[config.mk]
export PLATFORM = ihp-sg13g2
export DESIGN_NAME = ifid_hazard_ctrl
export DESIGN_NICKNAME = d
export VERILOG_FILES = /design/src/rtl/ifid_hazard_ctrl.sv
export SDC_FILE = /design/constraint.sdc
export NUM_CORES = 1
export LEC_CHECK = 0
export BUFFER_PORTS_ARGS = -buffer_cell sg13g2_buf_1
export CORE_AREA = 18 18 81 84
export CTS_CLUSTER_SIZE = 7
export DETAILED_ROUTE_END_ITERATION = 10
export DIE_AREA = 0 0 99 102
export GPL_ROUTABILITY_DRIVEN = 0
export GPL_TIMING_DRIVEN = 0
export PLACE_DENSITY = 0.72
export SYNTH_ARGS = -nofsm -noshare
export SYNTH_HDL_FRONTEND = slang
export SYNTH_SLANG_ARGS = --single-unit
[constraint.sdc]
create_clock -name clk -period 0.8 [get_ports clk]
set_input_delay 0.08 -clock clk [delete_from_list [all_inputs] [get_ports clk]]
set_output_delay 0.08 -clock clk [all_outputs]
set_load 0.01 [all_outputs]
[src/rtl/ifid_hazard_ctrl.sv]
// ifid_hazard_ctrl: IF/ID hazard and stall controller for the 5-stage MIPS pipeline.
//   Inputs : id_rs/id_rt/id_uses_rt (ID sources), ex_mem_read/ex_rt (load in EX),
//            id_branch_tkn, imem_ready, dmem_busy.
//   Outputs: pc_hold, ifid_hold, ifid_flush, idex_bubble, pipe_freeze (same-cycle controls),
//            imiss_timeout (sticky), hz_state (debug), stall_cnt/flush_cnt (perf).
//   Define HAZ_PERF_CNT_EN to build the perf counters; otherwise they read as zero.
module ifid_hazard_ctrl #(
  parameter int REG_W    = 5,
  parameter int WAIT_W   = 4,
  parameter int MAX_WAIT = 15
) (
  input  logic             clk,
  input  logic             rst,
  input  logic [REG_W-1:0] id_rs,
  input  logic [REG_W-1:0] id_rt,
  input  logic             id_uses_rt,
  input  logic             ex_mem_read,
  input  logic [REG_W-1:0] ex_rt,
  input  logic             id_branch_tkn,
  input  logic             imem_ready,
  input  logic             dmem_busy,
  output logic             pc_hold,
  output logic             ifid_hold,
  output logic             ifid_flush,
  output logic             idex_bubble,
  output logic             pipe_freeze,
  output logic             imiss_timeout,
  output logic [1:0]       hz_state,
  output logic [31:0]      stall_cnt,
  output logic [15:0]      flush_cnt
);
  typedef enum logic [1:0] {S_RUN = 2'd0, S_IMISS = 2'd1, S_FREEZE = 2'd2} state_t;
  state_t st_q, st_d;
  logic [WAIT_W-1:0] cnt_q, cnt_d;
  logic to_q, to_d;
  logic load_use;
  logic [4:0] ctl;
  assign load_use = ex_mem_read && ex_rt != '0 && (ex_rt == id_rs || (id_uses_rt && ex_rt == id_rt));
  // ctl = {pc_hold, ifid_hold, ifid_flush, idex_bubble, pipe_freeze}; a masked branch simply
  // stays in the held IF/ID register and flushes on its first unmasked cycle.
  always_comb begin
    ctl = rst                        ? 5'b11110 :
          dmem_busy                  ? 5'b11001 :
          (load_use || !imem_ready)  ? 5'b11010 :
          id_branch_tkn              ? 5'b01100 : 5'b00000;
    st_d = dmem_busy ? S_FREEZE : !imem_ready ? S_IMISS : S_RUN;
    cnt_d = imem_ready ? '0 :
            (dmem_busy || cnt_q == WAIT_W'(MAX_WAIT)) ? cnt_q : cnt_q + 1'b1;
    to_d = to_q || cnt_d == WAIT_W'(MAX_WAIT);
  end
  assign {pc_hold, ifid_hold, ifid_flush, idex_bubble, pipe_freeze} = ctl;
  assign imiss_timeout = to_q;
  assign hz_state = st_q;
  // st_d only ever takes legal encodings, so an upset into 2'd3 falls back to S_RUN next edge.
  always_ff @(posedge clk or posedge rst) begin
    if (rst) begin
      st_q  <= S_RUN;
      cnt_q <= '0;
      to_q  <= 1'b0;
    end else begin
      st_q  <= st_d;
      cnt_q <= cnt_d;
      to_q  <= to_d;
    end
  end
`ifdef HAZ_PERF_CNT_EN
  logic [31:0] stall_q;
  logic [15:0] flush_q;
  always_ff @(posedge clk or posedge rst) begin
    if (rst) begin
      stall_q <= '0;
      flush_q <= '0;
    end else begin
      stall_q <= stall_q + 32'(pc_hold && !(&stall_q));
      flush_q <= flush_q + 16'(ifid_flush && !(&flush_q));
    end
  end
  assign stall_cnt = stall_q;
  assign flush_cnt = flush_q;
`else
  assign stall_cnt = '0;
  assign flush_cnt = '0;
`endif
endmodule
==> summary.txt, run 1 <==
Place
  – Placed cell count: 182
  – Worst slack, placed: -0.166 ns
  – Port Buf Inserts: 29
  – Placed inst area: 0.00177 mm2
  – Post-detail-place hpwl: 2.97 mm

Clock network
  – Clock buffer count from CTS: 3
  – Clock slew seen by the registers of the worst setup and hold paths: 0.04 ns
  – Hold-fix buffers, CTS: 0
  – H-Tree Level Count: 1
  – Clk sinks: 7
  – CTS tree: done
  – Root buffer cell: buf_2
  – CTS Buffer Depth: 2
  – Worst-Skew Late Latency: 0.15 ns

Cells and area
  – Most frequent cells in the layout: 68 x buf_1, 48 x tielo, 9 x xor2_1, 9 x buf_2, 7 x dfrbpq_1
  – N_diodes: 0
  – Area delta synth->final: 64.9%
  – Share of post-route cells with drive strength above 1: 9.57%
  – Fin cells: 188
  – Fillers: 260
  – Post-layout util: 50.0%
  – Finished Cell Area: 0.00200 mm2
  – Leading cell type in the layout, fill and taps excluded: buf_1
  – Final #Nets: 211

Floorplanning
  – Die area: 0.0101 mm2
  – Cell Rows: 17
  – IO Count: 78
  – Die height: 102 um
  – Tap cells: 0
  – CORE AREA: roughly 0.004 mm2
  – Chip Width: 99 um
  – Starting Density: 30.3%

Drt
  – Drt total wl: 3.40 mm
  – Vias after detailed routing: 648
  – Avg WL per Cell: around 18 um
  – DRC: 0
  – Antenna Nets Post-Route: 0
  – Via/cell ratio: 3.45
  – Initial DRC Count: 38
  – Iteration count of the initial detailed-routing pass: 4

Timing
  – RSZ-0062 raised after global routing: true
  – Final WS setup: -0.0856 ns
  – Max transition margin: 93.1%
  – Pins over their fanout limit: 0
  – Period utilization: 111%
  – Worst-margin pin slew: 0.172 ns
  – Achievable frequency: 1130 MHz
  – Final Max Tran Viols: 0
  – Fin. Hold Viols: 0
  – Setup violators final: 4
  – Clock skew: between 0.001 and 0.0015 ns
  – Tmin final: approximately 0.9 ns

Pwr
  – Logic gate share of total power: 29.9%
  – Net switching power figure: 0.213 mW
  – Sequential Power Share: 53.3%
  – Worst IR Drop VDD: 1.47 mV
  – Tot Pwr: 0.903 mW
  – Int Power: 0.690 mW
  – Pwr dens: ~450 mW/mm2
  – Leakage: 132 nW
  – Sw Ratio: 23.6%
  – Clock Power Share: between 10% and 20%

Worst setup path
  – Critical Path RT: between 0.7 and 0.8 ns
  – Kind of critical path: in2out
  – WP data arrival: around 0.8 ns
  – Startpoint Class: primary input
  – Worst-path fanout max: 3
  – Critical path endpoint category: primary output

GRT
  – GRT Total Usage: 4.68%
  – First-pass GRT wire length: 4.95 mm
  – Grt ovf: 0
  – Largest net degree at the start of global routing: 9
  – Vias in the first global route: 752
  – Initial antenna violation count: 0

Synth
  – Synth area leaders: buf_1 29%, dfrbpq_1 28%, xor2_1 11%
  – Sequential area share after synthesis: 28.2%
  – Register bit total from synthesis: 7
  – Synth cell types: 23
  – Post-Synthesis Cells: roughly 110
  – Largest area contributor in the netlist: buf_1
  – Top-area cell type share of the netlist area: 28.7%
  – Post-synthesis area per instance: 11.5 um2
  – Yosys warns: 1
  – Cell Area, Synth: 0.00122 mm2

Status
  – Status: finished with violations
  – Failing checks: negative setup slack

Flow run
  – Max-cap violations: 0

Hold path
  – Hold crit path type: in2reg
sequential cells by signal, indices dropped and copies added, names as in the netlist:
name and flops:
cnt_q 4, hz_state 2, imiss_timeout 1
cell usage after synthesis:
master and count:
inv_1 5, or2_2 1, or3_1 1, or4_1 1, nand2b_1 1, nor3_1 5, xnor2_1 1, a221oi_1 1
dfrbpq_1 7, a21oi_1 4, nand2_1 1, buf_1 48, nor4_2 1, nor2b_1 3, and2_1 1, a22oi_1 1
xor2_1 9, a21o_1 1, nor2_1 5, o21ai_1 5, tielo 1, nand3_1 2, nand3b_1 1
per-layer routing:
layer	vias up	wire length, um	global-route usage (%)
Metal1	415	-	-
Metal2	231	1830	11.2
Metal3	2	1560	7.84
Metal4	0	15	0
Metal5	-	0	0
layout make-up:
type	count	area, um2	share of cell area, %
Inverter	5	27.2	1.36
Multi-Input combinational cell	45	501	25.0
Clock buffer	3	27.2	1.36
Sequential cell	7	343	17.1
Timing Repair Buffer	31	405	20.2
Buffer	48	348	17.4
Tie cell	48	348	17.4
Clock inverter	1	5.44	0.271
critical path, cell delays in order:
cell	delay (ns)
buf_16	0.06
xor2_1	0.10
nor4_2	0.18
a22oi_1	0.14
o21ai_1	0.13
buf_2	0.11
power groups by stage:
stage	Combinational, mW	Sequential (mW)	Clock [mW]
floorplan	0.153	0.487	0
global placement	0.207	0.487	0
detailed placement	0.208	0.487	0
CTS	0.231	0.482	0.156
global route	0.302	0.481	0.180
finish	0.270	0.482	0.152
cell families (layout without fill, tap and decap cells):
family | after synthesis | in the layout | share of synthesized area [%]
other | 1 | 48 | 0.597
and+or+nand+nor | 23 | 23 | 18.5
xor gates and xnor gates | 10 | 10 | 11.9
AOI/OAI and AO/OA | 12 | 12 | 9.85
DFF | 7 | 7 | 28.2
buffers and inverters | 53 | 88 | 30.9
worst paths after layout:
kind                                    start             to  slack (ns)  cells after the start
worst max-delay path                 ex_rt[0]      ifid_hold       -0.09                      6
worst min-delay path                dmem_busy    hz_state[1]        0.11                      1
worst max register to register       cnt_q[0]       cnt_q[2]        0.10                      4
worst min register to register  imiss_timeout  imiss_timeout        0.28                      2
max in group asynchronous                 rst       cnt_q[3]        0.44                      2
min in group asynchronous                 rst    hz_state[1]        0.34                      2
what timing repair did:
action / CTS / global route
endpoints found under the setup margin: 4 / 5
gates resized for setup: 14 / 8
setup buffers: 1 / 1
pin swaps: 8 / 8
metrics by stage:
step	hold slack, ns	setup TNS, ns
after floorplan	0.112	0
after global placement	0.256	-0.518
after detailed placement	0.264	-0.543
after CTS	0.0996	-0.288
after global routing	0.104	-0.569
final	0.109	-0.313
No activity file was read; power rests on OpenSTA's default activity.
==> run 2, diff against run 1 <==
- CTS_BUF_LIST: not set -> sg13g2_buf_16
==> run 2 against run 1 <==
Compared with the run above:
- the run still ends with negative setup slack unresolved
- maximum frequency shrank 0.12%
- design area grew 5.4%
- total power grew 58%
- via count grew 0.31%
- routed wire length grew 2.0%
- critical path type unchanged
==> summary.txt, run 2 (synthesis results as in run 1) <==
Timing
  – Fin. Hold Viols: 0
  – Achievable frequency: 1130 MHz
  – RSZ-0062 raised after global routing: true
  – Final Max Tran Viols: 0
  – Clock skew: 0.0000544 ns
  – Period utilization: 111%
  – Final WS setup: -0.0866 ns
  – TNS Setup: -0.314 ns
  – Pins over their fanout limit: 0
  – Setup violators final: 4
  – Smallest hold slack: 0.148 ns
  – Tmin final: 0.887 ns
  – Worst-margin pin slew: 0.177 ns
  – Max transition margin: 92.9%

Cells and area
  – N_diodes: 0
  – Leading cell type in the layout, fill and taps excluded: buf_1
  – Final #Nets: about 210
  – Largest register FFs: 4
  – Area delta synth->final: 73.9%
  – Fin cells: between 150 and 200
  – Share of post-route cells with drive strength above 1: 9.57%
  – Top reg by flops: cnt_q
  – Most frequent cells in the layout: 68 x buf_1, 48 x tielo, 9 x xor2_1
  – Fillers: 253

Worst setup path
  – Startpoint Class: primary input
  – Critical path endpoint category: primary output
  – WP data arrival: 0.81 ns
  – Kind of critical path: in2out
  – Critical Path RT: 0.72 ns
  – Worst-path fanout max: 3

Clock network
  – H-Tree Level Count: 1
  – CTS Buffer Depth: 2
  – Clock slew seen by the registers of the worst setup and hold paths: 0.02 ns
  – Clock buffer count from CTS: 3
  – Worst-Skew Late Latency: 0.12 ns
  – Root buffer cell: buf_16
  – Clk sinks: 7
  – CTS tree: done

Floorplanning
  – CORE AREA: 0.00401 mm2
  – IO Count: between 70 and 80
  – Die area: 0.0101 mm2
  – Starting Density: 30.3%
  – Chip Width: 99 um
  – Tap cells: 0
  – Cell Rows: 17
  – Die height: 102 um

GRT
  – GRT Total Usage: 4.77%
  – Grt ovf: 0
  – Initial antenna violation count: 0
  – Largest net degree at the start of global routing: 9
  – Vias in the first global route: 750
  – First-pass GRT wire length: between 5 and 6 mm

Drt
  – Metal4 wire length: 15 um
  – DRC: 0
  – Iteration count of the initial detailed-routing pass: 4
  – Drt total wl: 3.47 mm
  – Vias after detailed routing: 650
  – Antenna Nets Post-Route: 0
  – Wire length on Metal3: 1.56 mm
  – Initial DRC Count: 30
  – Avg WL per Cell: 18.5 um
  – Via/cell ratio: approximately 3.5
  – Metal2 Wirelength: between 1.5 and 2 mm

Pwr
  – Worst IR Drop VDD: 1.32 mV
  – Pwr dens: 677 mW/mm2
  – Leakage: 129 nW

Place
  – Port Buf Inserts: 29
  – Post-detail-place hpwl: 2.97 mm
  – Placed cell count: between 150 and 200

Status
  – Status: finished with violations
  – Failing checks: negative setup slack

Flow run
  – Max-cap violations: 0

Hold path
  – Hold crit path type: in2reg
run 2: cell types whose count changed in the layout (fill, tap and decap cells not counted):
cell | previous run | this run
buf_16 | 4 | 7
buf_2 | 9 | 6
run 2: power breakdown:
group          switching [mW]  total (mW)  internal [mW]
Clock                   0.129       0.676          0.548
Sequential            0.00471       0.484          0.480
Combinational           0.135       0.271          0.136
run 2: area by class of cell:
type | count | area, um2 | area share (%)
clock inverter | 1 | 5.44 | 0.258
tie | 48 | 348 | 16.5
timing repair buffer | 31 | 405 | 19.1
sequential | 7 | 343 | 16.2
buffer | 48 | 348 | 16.5
inverter | 5 | 27.2 | 1.29
clock buffer | 3 | 136 | 6.44
multi-input combinational | 45 | 501 | 23.7
run 2: per-layer routing:
metal	vias to the layer above	GRT usage (%)	part of all wire, %
Metal1	416	-	-
Metal2	232	11.6	55
Metal3	2	7.84	45
Metal4	0	0	0.43
Metal5	-	0	0
run 2: final timing paths:
kind,from,endpoint,slack [ns],cells after the start
min,dmem_busy,hz_state[1],0.15,1
max in group asynchronous,rst,cnt_q[3],0.40,2
max,ex_rt[0],ifid_hold,-0.09,6
min in group asynchronous,rst,hz_state[0],0.38,2
max reg2reg,cnt_q[0],cnt_q[2],0.11,4
min reg2reg,imiss_timeout,imiss_timeout,0.28,2
run 2: critical path, stage by stage:
cell and delay [ns]:
buf_16 0.06, xor2_1 0.10, nor4_2 0.18, a22oi_1 0.14
o21ai_1 0.13, buf_2 0.12
run 2: metrics by stage:
stage	instance area [um2]	utilization, %	setup WS [ns]	power, mW
4_1_cts	2000	50.0	-0.0821	1.40
3_3_place_gp	1770	44.1	-0.168	0.693
5_1_grt	2110	52.7	-0.153	1.49
2_1_floorplan	1560	-	0.0815	0.640
3_5_place_dp	1770	44.1	-0.166	0.695
6_report	2110	52.7	-0.0866	1.43
run 2: timing repair:
action | CTS | global route
resized for setup | 14 | 8
setup buffers | 1 | 1
hold buffers | 0 | 0
endpoints found under the setup margin | 4 | 5
gates cloned | 0 | 0
pin swaps | 8 | 8
==> run 3, diff against run 2 <==
==> constraint.sdc (replaced) <==
create_clock -name clk -period 0.8 [get_ports clk]
set_input_delay 0.08 -clock clk [delete_from_list [all_inputs] [get_ports clk]]
set_output_delay 0.08 -clock clk [all_outputs]
set_load 0.02 [all_outputs]
==> run 3 against run 2 <==
Compared with the run above:
- the flow still finishes with violations (negative setup slack)
- combinational power is 20% higher
- first-iteration DRC count is 27% lower
- hold slack worse by 0.0012 ns
- clock skew stayed put
- total power is 3.8% higher
- routed wire length is 2.2% lower
- sequential power hardly changed
- sequential share of layout area is 0.055 points lower
- core utilization is 0.18 points higher
- via count is 0.15% lower
- maximum frequency is 1.5% lower
- flip-flop and latch count stayed put
- critical endpoint unchanged
- largest power group unchanged
- highest routed layer is now Metal3
==> summary.txt, run 3 (synthesis results as in run 1) <==
GRT
  – Vias in the first global route: 760
  – Initial antenna violation count: 0
  – Largest net degree at the start of global routing: 9
  – Grt ovf: 0
  – GRT Total Usage: 4.85%
  – First-pass GRT wire length: just over 5 mm

Pwr
  – Sequential Power Share: between 30% and 40%
  – Logic gate share of total power: 21.9%
  – Net switching power figure: between 0.3 and 0.4 mW
  – Worst IR Drop VDD: 1.69 mV
  – Leakage: about 130 nW
  – Int Power: around 1.2 mW
  – Pwr dens: 701 mW/mm2
  – Sw Ratio: 21.3%
  – Clock Power Share: 45.5%

Timing
  – Fin. Hold Viols: 0
  – Max transition margin: 92.9%
  – Worst-margin pin slew: 0.178 ns
  – TNS Setup: -0.354 ns
  – RSZ-0062 raised after global routing: true
  – Period utilization: 113%
  – Clock skew: about 0.000054 ns
  – Setup violators final: 4
  – Achievable frequency: 1110 MHz
  – Pins over their fanout limit: 0
  – Final Max Tran Viols: 0
  – Tmin final: 0.900 ns
  – Final WS setup: -0.100 ns
  – Smallest hold slack: 0.147 ns

Cells and area
  – Fillers: 251
  – N_diodes: 0
  – Top reg by flops: cnt_q
  – Leading cell type in the layout, fill and taps excluded: buf_1
  – Largest register FFs: 4
  – Fin cells: 187
  – Area delta synth->final: 74.5%
  – Most frequent cells in the layout: 67 x buf_1, 48 x tielo, 9 x xor2_1
  – Final #Nets: 210
  – Share of post-route cells with drive strength above 1: approximately a tenth

Drt
  – Avg WL per Cell: about 18 um
  – Vias after detailed routing: about 650
  – Drt total wl: ~3.4 mm
  – Via/cell ratio: 3.47
  – Antenna Nets Post-Route: 0
  – Iteration count of the initial detailed-routing pass: 4
  – Initial DRC Count: 22
  – DRC: 0

Floorplanning
  – Die height: between 100 and 150 um
  – Die area: ~0.01 mm2
  – Cell Rows: 17
  – CORE AREA: 0.00401 mm2
  – IO Count: 78
  – Starting Density: between 30% and 40%
  – Chip Width: about 99 um
  – Tap cells: 0

Flow run
  – Max-cap violations: 0

Worst setup path
  – R2R Path End: cnt_q[2]
  – Kind of critical path: in2out
  – Slack of the worst reg-to-reg path: 0.11 ns
  – Critical path, cell by cell: buf_16 -> xor2_1 -> nor4_2 -> a22oi_1 -> o21ai_1 -> buf_2
  – Slowest cell on crit path: nor4_2
  – Worst R2R Path Depth: 4
  – Critical path endpoint category: primary output
  – Startpoint Class: primary input
  – WP data arrival: slightly above 0.8 ns
  – Critical Path RT: 0.72 ns
  – Worst-path fanout max: 3
  – Critical path's largest stage delay: about 0.18 ns
  – Critical R2R Launch: cnt_q[0]

Hold path
  – Hold crit path type: in2reg
  – Hold endpoint: hz_state[1]
  – Hold Startpoint: dmem_busy
  – Cell count of the worst hold path: 1

Place
  – Port Buf Inserts: 29
  – Placed cell count: 182
  – Post-detail-place hpwl: roughly 3.0 mm

Status
  – Status: finished with violations
  – Failing checks: negative setup slack

Clock network
  – Worst-Skew Late Latency: 0.12 ns
  – Clock slew seen by the registers of the worst setup and hold paths: 0.02 ns
  – Clk sinks: 7
  – CTS tree: done
  – H-Tree Level Count: 1
  – Clock buffer count from CTS: 3
  – CTS Buffer Depth: 2
  – Root buffer cell: buf_16
[run 3: changes by cell type in the layout (fill, tap and decap cells not counted)]
| cell | before | now |
|---|---|---|
| buf_1 | 68 | 67 |
| buf_2 | 6 | 5 |
| buf_8 | 1 | 2 |
[run 3: timing repair]
item | 4_1_cts | 5_1_grt
resized for setup | 17 | 6
pin swaps | 10 | 7
hold buffers | 0 | 0
setup buffers | 1 | 0
setup endpoints to repair | 4 | 5
[run 3: power groups by stage]
stage | combinational (mW) | sequential, mW | clock [mW]
6_report | 0.326 | 0.484 | 0.676
2_1_floorplan | 0.202 | 0.489 | 0
3_3_place_gp | 0.258 | 0.487 | 0
4_1_cts | 0.296 | 0.485 | 0.683
5_1_grt | 0.358 | 0.485 | 0.702
3_5_place_dp | 0.259 | 0.487 | 0
[run 3: worst max path at each step]
stage / startpoint / end / cells past startpoint
final: ex_rt[0] / ifid_hold / 6
after global routing: ex_rt[0] / ifid_hold / 6
after CTS: ex_rt[1] / ifid_flush / 6
after detailed placement: ex_rt[4] / ifid_flush / 6
after global placement: ex_rt[4] / ifid_flush / 6
after floorplan: ex_rt[4] / ifid_flush / 4
[run 3: layout make-up]
| class | instances | area (um2) | share of cell area (%) |
|---|---|---|---|
| Multi-Input combinational cell | 45 | 501 | 23.6 |
| Tie cell | 48 | 348 | 16.4 |
| Sequential cell | 7 | 343 | 16.2 |
| Clock inverter | 1 | 5.44 | 0.257 |
| Inverter | 5 | 27.2 | 1.28 |
| Buffer | 48 | 348 | 16.4 |
| Clock buffer | 3 | 136 | 6.42 |
| Timing Repair Buffer | 30 | 412 | 19.4 |
[run 3: critical path: cells and delay by family]
family / cells / cell delay [ns]
AO/OA/AOI/OAI: 2 / 0.27
XOR/XNOR: 1 / 0.10
buffers and inverters: 2 / 0.19
AND/OR/NAND/NOR: 1 / 0.18
[run 3: layer usage]
layer | global-route usage (%) | wire length, um | up-vias
Metal1 | - | - | 414
Metal2 | 11.8 | 1830 | 235
Metal3 | 7.95 | 1560 | 0
Metal4 | 0 | 0 | 0
Metal5 | 0 | 0 | -
[run 3: metrics by stage]
stage	area (um2)	util [%]	worst slack, ns	power [mW]
after floorplan	1560	-	0.0518	0.691
after CTS	2060	51.3	-0.100	1.46
after detailed placement	1770	44.1	-0.195	0.746
after global routing	2120	52.9	-0.160	1.54
final	2120	52.9	-0.100	1.49
after global placement	1770	44.1	-0.197	0.744
